===== config.mk =====
export PLATFORM = asap7
export DESIGN_NAME = knn_result_stream_flat
export DESIGN_NICKNAME = d
export VERILOG_FILES = /design/src/rtl/knn_result_stream_if.sv /design/src/rtl/knn_result_stream.sv /design/src/flat_wrapper.sv
export SDC_FILE = /design/constraint.sdc
export NUM_CORES = 1
export LEC_CHECK = 0
export BUFFER_PORTS_ARGS = -buffer_cell BUFx2_ASAP7_75t_R
export CORE_MARGIN = 1.2
export CORE_UTILIZATION = 58
export CORNER = BC
export CTS_CLUSTER_SIZE = 10
export DETAILED_ROUTE_END_ITERATION = 8
export PLACE_DENSITY = 0.95
export SYNTH_ARGS = -nofsm -noshare
export SYNTH_HDL_FRONTEND = slang
export SYNTH_SLANG_ARGS = --single-unit

===== constraint.sdc =====
# times in ps, capacitances in fF
create_clock -name clk -period 482 [get_ports clk]
set_clock_uncertainty 20 [all_clocks]
set_input_delay 24.1 -clock clk [delete_from_list [all_inputs] [get_ports clk]]
set_output_delay 24.1 -clock clk [all_outputs]
set_load 1 [all_outputs]

===== src/rtl/knn_result_stream_if.sv =====
// Valid/ready beat stream carrying one classified query per transfer.
interface knn_result_stream_if #(
  parameter int QUERY_DATA_POINTS = 4,
  parameter int CLASSIFICATIONS   = 4
);
  localparam int CW = (CLASSIFICATIONS > 1) ? $clog2(CLASSIFICATIONS) : 1;
  localparam int IW = $clog2(QUERY_DATA_POINTS + 1);

  logic          out_valid;
  logic          out_ready;
  logic [IW-1:0] out_index;
  logic [CW-1:0] out_class;
  logic          out_match;
  logic          out_last;

  modport master (
    output out_valid, out_index, out_class, out_match, out_last,
    input  out_ready
  );

  modport slave (
    input  out_valid, out_index, out_class, out_match, out_last,
    output out_ready
  );
endinterface


===== src/rtl/knn_result_stream.sv =====
// Snapshots KNN labels on a done rising edge and streams them one query per beat,
// flagging matches against ground truth and tallying accepted matches.
module knn_result_stream #(
  parameter int   QUERY_DATA_POINTS = 4,
  parameter int   CLASSIFICATIONS   = 4,
  localparam int  CW = (CLASSIFICATIONS > 1) ? $clog2(CLASSIFICATIONS) : 1,
  localparam int  IW = $clog2(QUERY_DATA_POINTS + 1)
) (
  input  logic                 clk,
  input  logic                 reset,
  input  logic                 knn_done,
  input  logic [CW-1:0]        classif  [QUERY_DATA_POINTS],
  input  logic [CW-1:0]        expected [QUERY_DATA_POINTS],
  knn_result_stream_if.master  beat,
  output logic [IW-1:0]        correct_count,
  output logic                 busy,
  output logic                 done
);

  localparam logic [IW-1:0] LAST_IDX = IW'(QUERY_DATA_POINTS - 1);

  typedef enum logic [1:0] {
    IDLE,
    STREAM,
    FINISHED
  } state_t;

  state_t state, state_next;

  logic                         knn_done_q;
  logic [IW-1:0]                idx;
  logic [CW-1:0]                cap_class [QUERY_DATA_POINTS];
  logic [QUERY_DATA_POINTS-1:0] cap_match;

  logic start;
  logic capture;
  logic accept;
  logic is_last;
  logic cur_match;

  assign start     = knn_done & ~knn_done_q;
  assign capture   = (state == IDLE) & start;
  assign accept    = (state == STREAM) & beat.out_ready;
  assign is_last   = (idx == LAST_IDX);
  assign cur_match = cap_match[idx];

  always_ff @(posedge clk or negedge reset) begin
    if (!reset) begin
      state <= IDLE;
    end else begin
      state <= state_next;
    end
  end

  always_comb begin
    state_next = state;
    unique case (state)
      IDLE:     if (start)           state_next = STREAM;
      STREAM:   if (accept && is_last) state_next = FINISHED;
      FINISHED: if (!knn_done)       state_next = IDLE;
      default:                       state_next = IDLE;
    endcase
  end

  // Match bits are resolved at capture time, so only labels and one flag per query are held.
  always_ff @(posedge clk or negedge reset) begin
    if (!reset) begin
      knn_done_q    <= 1'b0;
      idx           <= '0;
      correct_count <= '0;
      cap_class     <= '{default: '0};
      cap_match     <= '0;
    end else begin
      knn_done_q <= knn_done;
      if (capture) begin
        for (int unsigned i = 0; i < unsigned'(QUERY_DATA_POINTS); i++) begin
          cap_class[i] <= classif[i];
          cap_match[i] <= (classif[i] == expected[i]);
        end
        idx           <= '0;
        correct_count <= '0;
      end else if (accept) begin
        correct_count <= correct_count + IW'(cur_match);
        if (!is_last) begin
          idx <= idx + 1'b1;
        end
      end
    end
  end

  assign busy = (state == STREAM);
  assign done = (state == FINISHED);

  // Beat fields are driven from registers and forced to zero outside the streaming state.
  assign beat.out_valid = busy;
  assign beat.out_index = busy ? idx : '0;
  assign beat.out_class = busy ? cap_class[idx] : '0;
  assign beat.out_match = busy & cur_match;
  assign beat.out_last  = busy & is_last;

endmodule


===== src/flat_wrapper.sv =====
// flat-port wrapper written by rule: the top's interface ports become plain ports
module knn_result_stream_flat 
#(
  parameter int   QUERY_DATA_POINTS = 4,
  parameter int   CLASSIFICATIONS   = 4,
  localparam int  CW = (CLASSIFICATIONS > 1) ? $clog2(CLASSIFICATIONS) : 1,
  localparam int  IW = $clog2(QUERY_DATA_POINTS + 1)
)
  (clk, reset, knn_done, classif, expected, correct_count, busy, done, beat_out_valid, beat_out_index, beat_out_class, beat_out_match, beat_out_last, beat_out_ready);
  knn_result_stream_if #(.QUERY_DATA_POINTS(QUERY_DATA_POINTS), .CLASSIFICATIONS(CLASSIFICATIONS)) beat_i ();
  input  logic clk;
  input  logic reset;
  input  logic knn_done;
  input  logic [CW-1:0] classif[QUERY_DATA_POINTS];
  input  logic [CW-1:0] expected[QUERY_DATA_POINTS];
  output logic [IW-1:0] correct_count;
  output logic busy;
  output logic done;
  output wire logic [$bits(beat_i.out_valid)-1:0] beat_out_valid;
  output wire logic [$bits(beat_i.out_index)-1:0] beat_out_index;
  output wire logic [$bits(beat_i.out_class)-1:0] beat_out_class;
  output wire logic [$bits(beat_i.out_match)-1:0] beat_out_match;
  output wire logic [$bits(beat_i.out_last)-1:0] beat_out_last;
  input wire logic [$bits(beat_i.out_ready)-1:0] beat_out_ready;
  assign beat_out_valid = beat_i.out_valid;
  assign beat_out_index = beat_i.out_index;
  assign beat_out_class = beat_i.out_class;
  assign beat_out_match = beat_i.out_match;
  assign beat_out_last = beat_i.out_last;
  assign beat_i.out_ready = beat_out_ready;
  knn_result_stream #(.QUERY_DATA_POINTS(QUERY_DATA_POINTS), .CLASSIFICATIONS(CLASSIFICATIONS)) u_core (.clk(clk), .reset(reset), .knn_done(knn_done), .classif(classif), .expected(expected), .beat(beat_i), .correct_count(correct_count), .busy(busy), .done(done));
endmodule

# --- After elaboration in Yosys (flattened, before gate mapping) ---
# Cells that the tools add are included.
totals:
  memories: 0
  inputBits: 20
  out_inout_bits: 13
  regBits: 21
  romBits: 0
  ramBits: 0
  latch_bits: 0
  wordCells: 52
op_classes:
  div_mod_pow: 0
  n_shift: 0
  n_bitwise: 7
  mul: 0
  add_sub_neg: 2
  n_lt_le_gt_ge: 2
  n_eq_ne: 11
  muxes: 16
  reduce_logical: 5
op_table:
  columns: ["operator", "count"]
  rows:
  - ["two-way mux 3 bit", 6]
  - ["two-way mux 2 bit", 6]
  - ["equality test 2 bit", 4]
  - ["case mux 2 bit (3 select lines)", 1]
  - ["bitwise AND 1 bit", 5]
  - ["binary-select mux 2 bit (select 2 bit)", 1]
  - [">= comparator 4 x 3 -> 1 bit (second input constant)", 1]
  - ["!= test 2 x 1 -> 1 bit (second input constant)", 2]
  - ["!= test 2 bit (second input constant)", 2]
  - ["inverter 3 -> 4 bit", 1]
  - ["adder 3 x 1 -> 3 bit", 1]
  - ["adder 3 x 1 -> 3 bit (second input constant)", 1]
  - ["equality test 3 x 2 -> 1 bit (second input constant)", 1]
  - ["less-than comparator 3 bit (second input constant)", 1]
  - ["AND reduction 3 bit", 1]
  - ["binary-select mux 1 bit (select 2 bit)", 1]
  - ["equality test 2 x 1 -> 1 bit (second input constant)", 1]
  - ["equality test 2 bit (second input constant)", 1]
  - ["logical NOT 2 bit", 1]
  - ["AND reduction 2 bit", 1]
  - ["nonzero test 2 bit", 1]
  - ["logical AND 1 bit", 1]
  - ["two-way mux 1 bit", 1]
  - ["inverter 1 bit", 1]

# --- Depth between registers and ports, before layout ---
# Gate-level depths: netlist of run 1.
logic_depth:
  depth_word: 5
  ltp_mapped: 6
  ltp_nobuf: 6

# --- Worst setup path after synthesis of run 1 ---
# No wires, ideal clock.
synth_timing:
  path_type: "register to register"
  from: "register u_core.state[0]"
  to: "register u_core.correct_count[1]"
  setup_time_ps: 14.5
  period_less_slack_ps: 179.6
  stages_incl_launch_ff: 6
  n_path_buf: 0
  required_time_ps: 447.5
  slack_ps: 302.4
  t_arrival_ps: 145.1
  cell_sequence: "DFFASRHQNx1 INVx2 AND3x1 OA211x2 XNOR2x1 AND2x4"
synth_between:
  elab_chain_len: 3
  word_cells_on_any_way: 6
  cone_classes: "eq/ne (1); mux (1); bitwise (2); reduce/logical (2)"
synth_lines:
  columns: ["element", "line_no", "rtl"]
  rows:
  - ["from (decl)", "knn_result_stream.sv:28", "state_t state, state_next;"]
  - ["from (signal assigned)", "knn_result_stream.sv:51", "state <= state_next;"]
  - ["equality test 2 x 1 -> 1 bit / logical NOT 2 bit (equally long branches)", "knn_result_stream.sv:43, knn_result_stream.sv:42", null]
  - ["bitwise AND 1 bit, on equally long branches", "knn_result_stream.sv:43, knn_result_stream.sv:42", null]
  - ["nonzero test 2 bit (no line) / two-way mux 3 bit (equally long branches)", null, null]
  - ["to (signal assigned)", "knn_result_stream.sv:83", "correct_count <= correct_count + IW'(cur_match);"]
  - ["to (decl)", "knn_result_stream.sv:15", "output logic [IW-1:0] correct_count,"]
# Several ways; a longest one is shown, not always the timed one.
# A chain may end at the register's enable or synchronous reset.

# --- Final worst setup path of run 1 ---
layout_timing:
  from: "register u_core.idx[1]"
  to: "output beat_out_match"
layout_between:
  elab_chain_len: 3
layout_lines:
  columns: ["element", "line_no", "rtl"]
  rows:
  - ["from (decl)", "knn_result_stream.sv:31", "logic [IW-1:0] idx;"]
  - ["from (signal assigned)", "knn_result_stream.sv:85", "idx <= idx + 1'b1;"]
  - ["binary-select mux 1 bit (select 2 bit)", "knn_result_stream.sv:45", "assign cur_match = cap_match[idx];"]
  - ["two-way mux 1 bit (implied by the code)", "knn_result_stream.sv:45", null]
  - ["bitwise AND 1 bit", "knn_result_stream.sv:98", "assign beat.out_match = busy & cur_match;"]
  - ["to (decl)", "flat_wrapper.sv:22", "output wire logic [$bits(beat_i.out_match)-1:0] beat_out_match;"]
# Every way passes these cells. The select of a mux whose other input is x is not followed.

==> results.json, run 1 <==
{
  "drc_errors": 0,
  "placementRows": 19,
  "start_util_pct": 63.6,
  "synth-seq-area-share_pct": 44.7,
  "cts_setup_buffers": 0,
  "ys_seq_elements": 21,
  "setup_viol": 0,
  "pre_cts_slack_ps": 275,
  "synth.distinct_cells": 27,
  "rrSetupSlack_ps": 272,
  "slew_headroom_pct": 71.5,
  "cts.sinks": 21,
  "dr_wl_m3_um": 185,
  "clk_pin_slew_worst_paths_ps": 26,
  "gp_congestion": 0.477,
  "worstMarginPinSlew_ps": 91.3,
  "synth.area.top_cells": "DFFASRHQNx1 (45%), OA211x2 (6.6%), AO21x1 (5.4%)",
  "swShare_pct": 38.0,
  "drt-initial-drc-count": 35,
  "grt_pass1_wl_um": 589,
  "timing.final.crit_share_pct": 48.6,
  "drive_gt1_share_pct": 50.8,
  "wl_m4_um": 34,
  "hold_viol": 0,
  "syn_area_um2": 17.8,
  "h-tree-depth": 1,
  "grt_busiest_layer": "M3",
  "final_util_pct": 84.3,
  "finalNonFillerCells": 233,
  "synthArstFlopShare_pct": 100,
  "track_usage_pct": 7.57,
  "grt_pass1_vias": 1335,
  "combPwrFrac_pct": 50.8,
  "slowest_stage": "DFFASRHQNx1",
  "fillers": 120,
  "m4_usage_pct": 2.46,
  "path_cells": "NAND2x1, OA211x2, OA21x2, BUFx2",
  "area_delta_synth_final_pct": 32.5,
  "critPathBufInv": 1,
  "detail-route-antenna-nets": 0,
  "crit_path_max_incr_delay_ps": 81,
  "p_per_area_nw_per_um2": 13900,
  "crit_path_max_fanout": 14,
  "grt-ovfl-total": 0,
  "synth_top_flop_cell": "DFFASRHQNx1",
  "m2_length_um": 114,
  "setup_slack_ps": 248,
  "drv_slew": 0,
  "max_freq_ghz": 4.27,
  "cap_violations": 0,
  "coreArea_um2": 28.0,
  "wl_um": 353,
  "post_drt_wl_per_cell_um": 1.52,
  "ctsRootBufferMaster": "BUFx2",
  "use_m2_pct": 14.4,
  "insertion_delay_ps": 34,
  "ios": 33,
  "critPathLaunchType": "register",
  "place_inst": 205,
  "die-area_um2": 63.0,
  "port_buffers": 32,
  "most-common-layout-cells": "BUFx2 (60), DFFASRHQNx1 (21), TIEHIx1 (21)",
  "dp_hpwl_um": 278,
  "cts_resized": 0,
  "die_w_um": 7.94,
  "numCtsBuffers": 3,
  "avgSynthCellArea_um2": 0.148,
  "synth_top_area_share_pct": 44.7,
  "status": "finished clean",
  "power.switching_mw": 0.125,
  "vias": 1338,
  "seqPwrFrac_pct": 39.9,
  "drtPass1Iterations": 3,
  "synth_top_cell_by_area": "DFFASRHQNx1",
  "die_h_um": 7.94,
  "cp.arrival_ps": 190,
  "min_period_ps": 234,
  "nNetsFinal": 216,
  "end_kind": "primary output",
  "ir_drop_mv": 5.72,
  "via_per_inst": 5.74,
  "p_int_mw": 0.203,
  "final_common_cell": "BUFx2",
  "clkPwrFrac_pct": 9.4,
  "grt.m3_usage_pct": 16.8,
  "cp_data_required_time_ps": 438,
  "tritoncts": "built",
  "p_leak_nw": 12.2,
  "cp_top_family": "flip-flops",
  "antenna_cells": 0,
  "grt_max_degree": 22,
  "synthCells": 120,
  "critPathKind": "reg -> out",
  "fin_setup_tns_ps": 0,
  "clock_path_buffers": 2,
  "synth_warnings": 1,
  "rsz0062_at_grt": "false",
  "hp-class": "in -> reg"
}
[registers in the layout, indices dropped and copies added (netlist names)]
register              count
u_core.correct_count      3
u_core.knn_done_q         1
u_core.state              2
u_core.cap_class          8
u_core.idx                3
u_core.cap_match          4
[synthesized netlist by cell type (2+ instances only)]
cell type,number
XOR2x2,4
NOR2x1,5
OR3x1,4
BUFx6f,2
INVx1,11
OAI21x1,2
NAND2x1,8
AO21x1,11
AND3x1,8
INVx2,3
DFFASRHQNx1,21
AND2x2,7
AND2x4,2
XNOR2x1,3
OA21x2,5
XNOR2x2,4
OA211x2,10
[per-stage QoR]
| step | hold WS, ps | total power [mW] | cell area (um2) |
|---|---|---|---|
| 2_1_floorplan | -12.8 | 0.263 | 18.7 |
| 3_3_place_gp | 6.99 | 0.289 | 21.5 |
| 3_5_place_dp | 7.33 | 0.294 | 21.5 |
| 4_1_cts | 3.64 | 0.328 | 23.6 |
| 5_1_grt | 2.19 | 0.341 | 23.6 |
| 6_report | 3.76 | 0.328 | 23.6 |
[power by group through the flow]
stage	clock (mW)	sequential (mW)	combinational (mW)
global placement	0	0.131	0.159
global route	0.0326	0.133	0.175
detailed placement	0	0.132	0.162
finish	0.0307	0.131	0.167
floorplan	0	0.122	0.141
CTS	0.0307	0.130	0.167
[final timing paths]
path                            cells past startpoint           startpoint                 endpoint
worst max-delay path                                4        u_core.idx[1]           beat_out_match
worst min-delay path                                4             knn_done        u_core.knn_done_q
worst max register to register                      5        u_core.idx[1]  u_core.correct_count[1]
worst min register to register                      1  u_core.cap_match[0]      u_core.cap_match[0]
max in group asynchronous                           4                reset          u_core.state[1]
min in group asynchronous                           4                reset  u_core.correct_count[1]
[kinds of logic (layout without fill, tap and decap cells)]
kind of cell / count (synthesis) / in the layout / synth area share, %
other: 1 / 21 / 0.246
AO/OA/AOI/OAI: 29 / 29 / 16.8
XOR/XNOR: 11 / 11 / 10.2
flip-flops: 21 / 21 / 44.7
AND/OR/NAND/NOR: 38 / 38 / 20.7
buffers and inverters: 20 / 75 / 7.37
[routing by layer]
| layer | vias to the layer above | part of all wire, % |
|---|---|---|
| M4 | 19 | 9.6 |
| M6 | 0 | 0 |
| M1 | 516 | - |
| M2 | 734 | 32 |
| M5 | 0 | 5.1 |
| M3 | 69 | 52 |
| M7 | - | 0 |
[worst register-to-register path, stage delays in order, from the launching register on]
cell	delay, ps
DFFASRHQNx1	80
NAND2x1	19
OA211x2	26
OA211x2	23
XNOR2x1	17
AND2x4	16
[repair_timing]
item	CTS	global route
setup endpoints to repair	0	0
hold buffers	24	0
hold endpoints to repair	34	0
[final cells by class]
class                           instances  area [um2]  area share, %
Tap cell                               38        1.11           4.70
Inverter                               15       0.744           3.15
Sequential cell                        21        7.96           33.7
Timing Repair Buffer                   56        4.08           17.3
Multi-Input combinational cell         78        8.49           36.0
Clock buffer                            4       0.292           1.24
Tie cell                               21       0.919           3.89
(Power assumes the default switching activity.)
==> run 2, diff against run 1 <==
Settings changed: CORE_UTILIZATION 58 to 54, PLACE_DENSITY 0.95 to 0.92.
Clock period 482 ps to 220 ps, I/O delays scaled along.
==> run 2 against run 1 <==
Against the previous run:
- utilization is 1.2 points lower
- sequential power is 110% higher
- final cell count is 11% higher
- first-iteration DRC count is 23% lower
- cell area is 7.9% higher
- flip-flop and latch count stayed put
==> results.json, run 2 (synthesized netlist as in run 1, its figures left out) <==
{
  "largest_reg_flops": 8,
  "cap_violations": 0,
  "p_per_area_nw_per_um2": 29900,
  "cts_resized": 0,
  "tritoncts": "built",
  "start_util_pct": 58.1,
  "hp-class": "in -> reg",
  "cp_data_required_time_ps": 189,
  "largestRegisters": "u_core.cap_class: 8 flops, u_core.cap_match: 4 flops",
  "slew_headroom_pct": 78.4,
  "grt_pass1_wl_um": 632,
  "via_per_inst": 5.59,
  "drv_slew": 0,
  "dp_hpwl_um": 273,
  "die-area_um2": 66.3,
  "setup_slack_ps": 14.8,
  "h-tree-depth": 1,
  "rr_startpoint": "u_core.state[1]",
  "detail-route-antenna-nets": 0,
  "fillers": 125,
  "vias": 1447,
  "timing.final.crit_share_pct": 93.3,
  "insertion_delay_ps": 35,
  "port_buffers": 32,
  "drc_errors": 0,
  "end_kind": "primary output",
  "ir_drop_mv": 17.9,
  "clock_path_buffers": 2,
  "cp.arrival_ps": 174,
  "status": "finished clean",
  "regArea_um2": 7.96,
  "min_period_ps": 205,
  "min_from": "knn_done",
  "hold_viol": 0,
  "multi_input_area_um2": 8.49,
  "wl_um": 380,
  "clk_pin_slew_worst_paths_ps": 26,
  "crit_path_max_fanout": 8,
  "area_delta_synth_final_pct": 43.0,
  "hold_slack_ps": 1.98,
  "ios": 33,
  "track_usage_pct": 7.26,
  "die_w_um": 8.14,
  "regMostFlops": "u_core.cap_class",
  "placementRows": 20,
  "pre_cts_slack_ps": 31.4,
  "min_to": "u_core.knn_done_q",
  "r2r-end": "u_core.cap_match[0]",
  "grt_pass1_vias": 1419,
  "cts.sinks": 21,
  "p_leak_nw": 13.4,
  "power_mw": 0.762,
  "most-common-layout-cells": "BUFx2 (80), DFFASRHQNx1 (21), TIEHIx1 (21)",
  "max_freq_ghz": 4.87,
  "final_util_pct": 83.1,
  "drtPass1Iterations": 2,
  "setup_viol": 0,
  "rsz0062_at_grt": "false",
  "grt_max_degree": 22,
  "critPathLaunchType": "register",
  "drt-initial-drc-count": 27,
  "fin_setup_tns_ps": 0,
  "antenna_cells": 0,
  "ff2ff_path_depth": 5,
  "drive_gt1_share_pct": 56.2,
  "nNetsFinal": 240,
  "rrSetupSlack_ps": 16,
  "coreArea_um2": 30.6,
  "critPathKind": "reg -> out",
  "post_drt_wl_per_cell_um": 1.47,
  "die_h_um": 8.14,
  "numCtsBuffers": 3,
  "gp_congestion": 0.463,
  "ctsRootBufferMaster": "BUFx2",
  "final_common_cell": "BUFx2",
  "worstMarginPinSlew_ps": 69.3,
  "grt-ovfl-total": 0,
  "hold_depth": 5
}
## run 2: changes by cell type in the layout (fill, tap and decap cells not counted)
cell / delta
BUFx2: +20
BUFx3: +4
## run 2: timing repair
item	in CTS	in global routing
endpoints found under the hold margin	38	0
setup buffers	0	2
hold buffers	44	0
endpoints found under the setup margin	0	2
## run 2: how the worst max path moves through the flow
stage / start / endpoint / cells after the start
floorplan: u_core.state[0] / u_core.correct_count[1] / 5
global placement: u_core.state[1] / u_core.correct_count[1] / 4
detailed placement: u_core.state[1] / u_core.correct_count[1] / 4
CTS: u_core.idx[1] / beat_out_class[1] / 5
global route: u_core.state[1] / u_core.cap_match[0] / 5
finish: u_core.idx[1] / beat_out_class[1] / 5
## run 2: power breakdown
group | switching [mW] | internal, mW
Clock | 0.0430 | 0.0244
Combinational | 0.183 | 0.241
Sequential | 0.0559 | 0.215
Total | 0.282 | 0.480
## run 2: cell type report
type / instances / share of cell area, %
inverter: 15 / 2.92
sequential: 21 / 31.3
tie: 21 / 3.61
tap: 40 / 4.58
multi-input combinational: 78 / 33.3
clock buffer: 4 / 1.15
timing repair buffer: 80 / 23.1
## run 2: routing by layer
| layer | up-vias | GRT usage, % | routed length, um |
|---|---|---|---|
| M2 | 767 | 13.9 | 114 |
| M1 | 566 | - | - |
| M4 | 20 | 2.38 | 40 |
| M6 | 0 | 0 | 0 |
| M7 | - | 0 | 0 |
| M3 | 94 | 16.5 | 207 |
| M5 | 0 | 2.31 | 17 |
## run 2: critical path: stages, from the launching register on
cell	delay [ps]
DFFASRHQNx1	53
BUFx3	23
NAND2x1	7
OA211x2	25
OA21x2	17
BUFx2	14
## run 2: per-stage QoR
stage | instance area, um2 | cells
4_1_cts | 25.3 | 257
6_report | 25.5 | 259
3_3_place_gp | 21.8 | 209
3_5_place_dp | 21.8 | 209
2_1_floorplan | 18.7 | 140
5_1_grt | 25.5 | 259
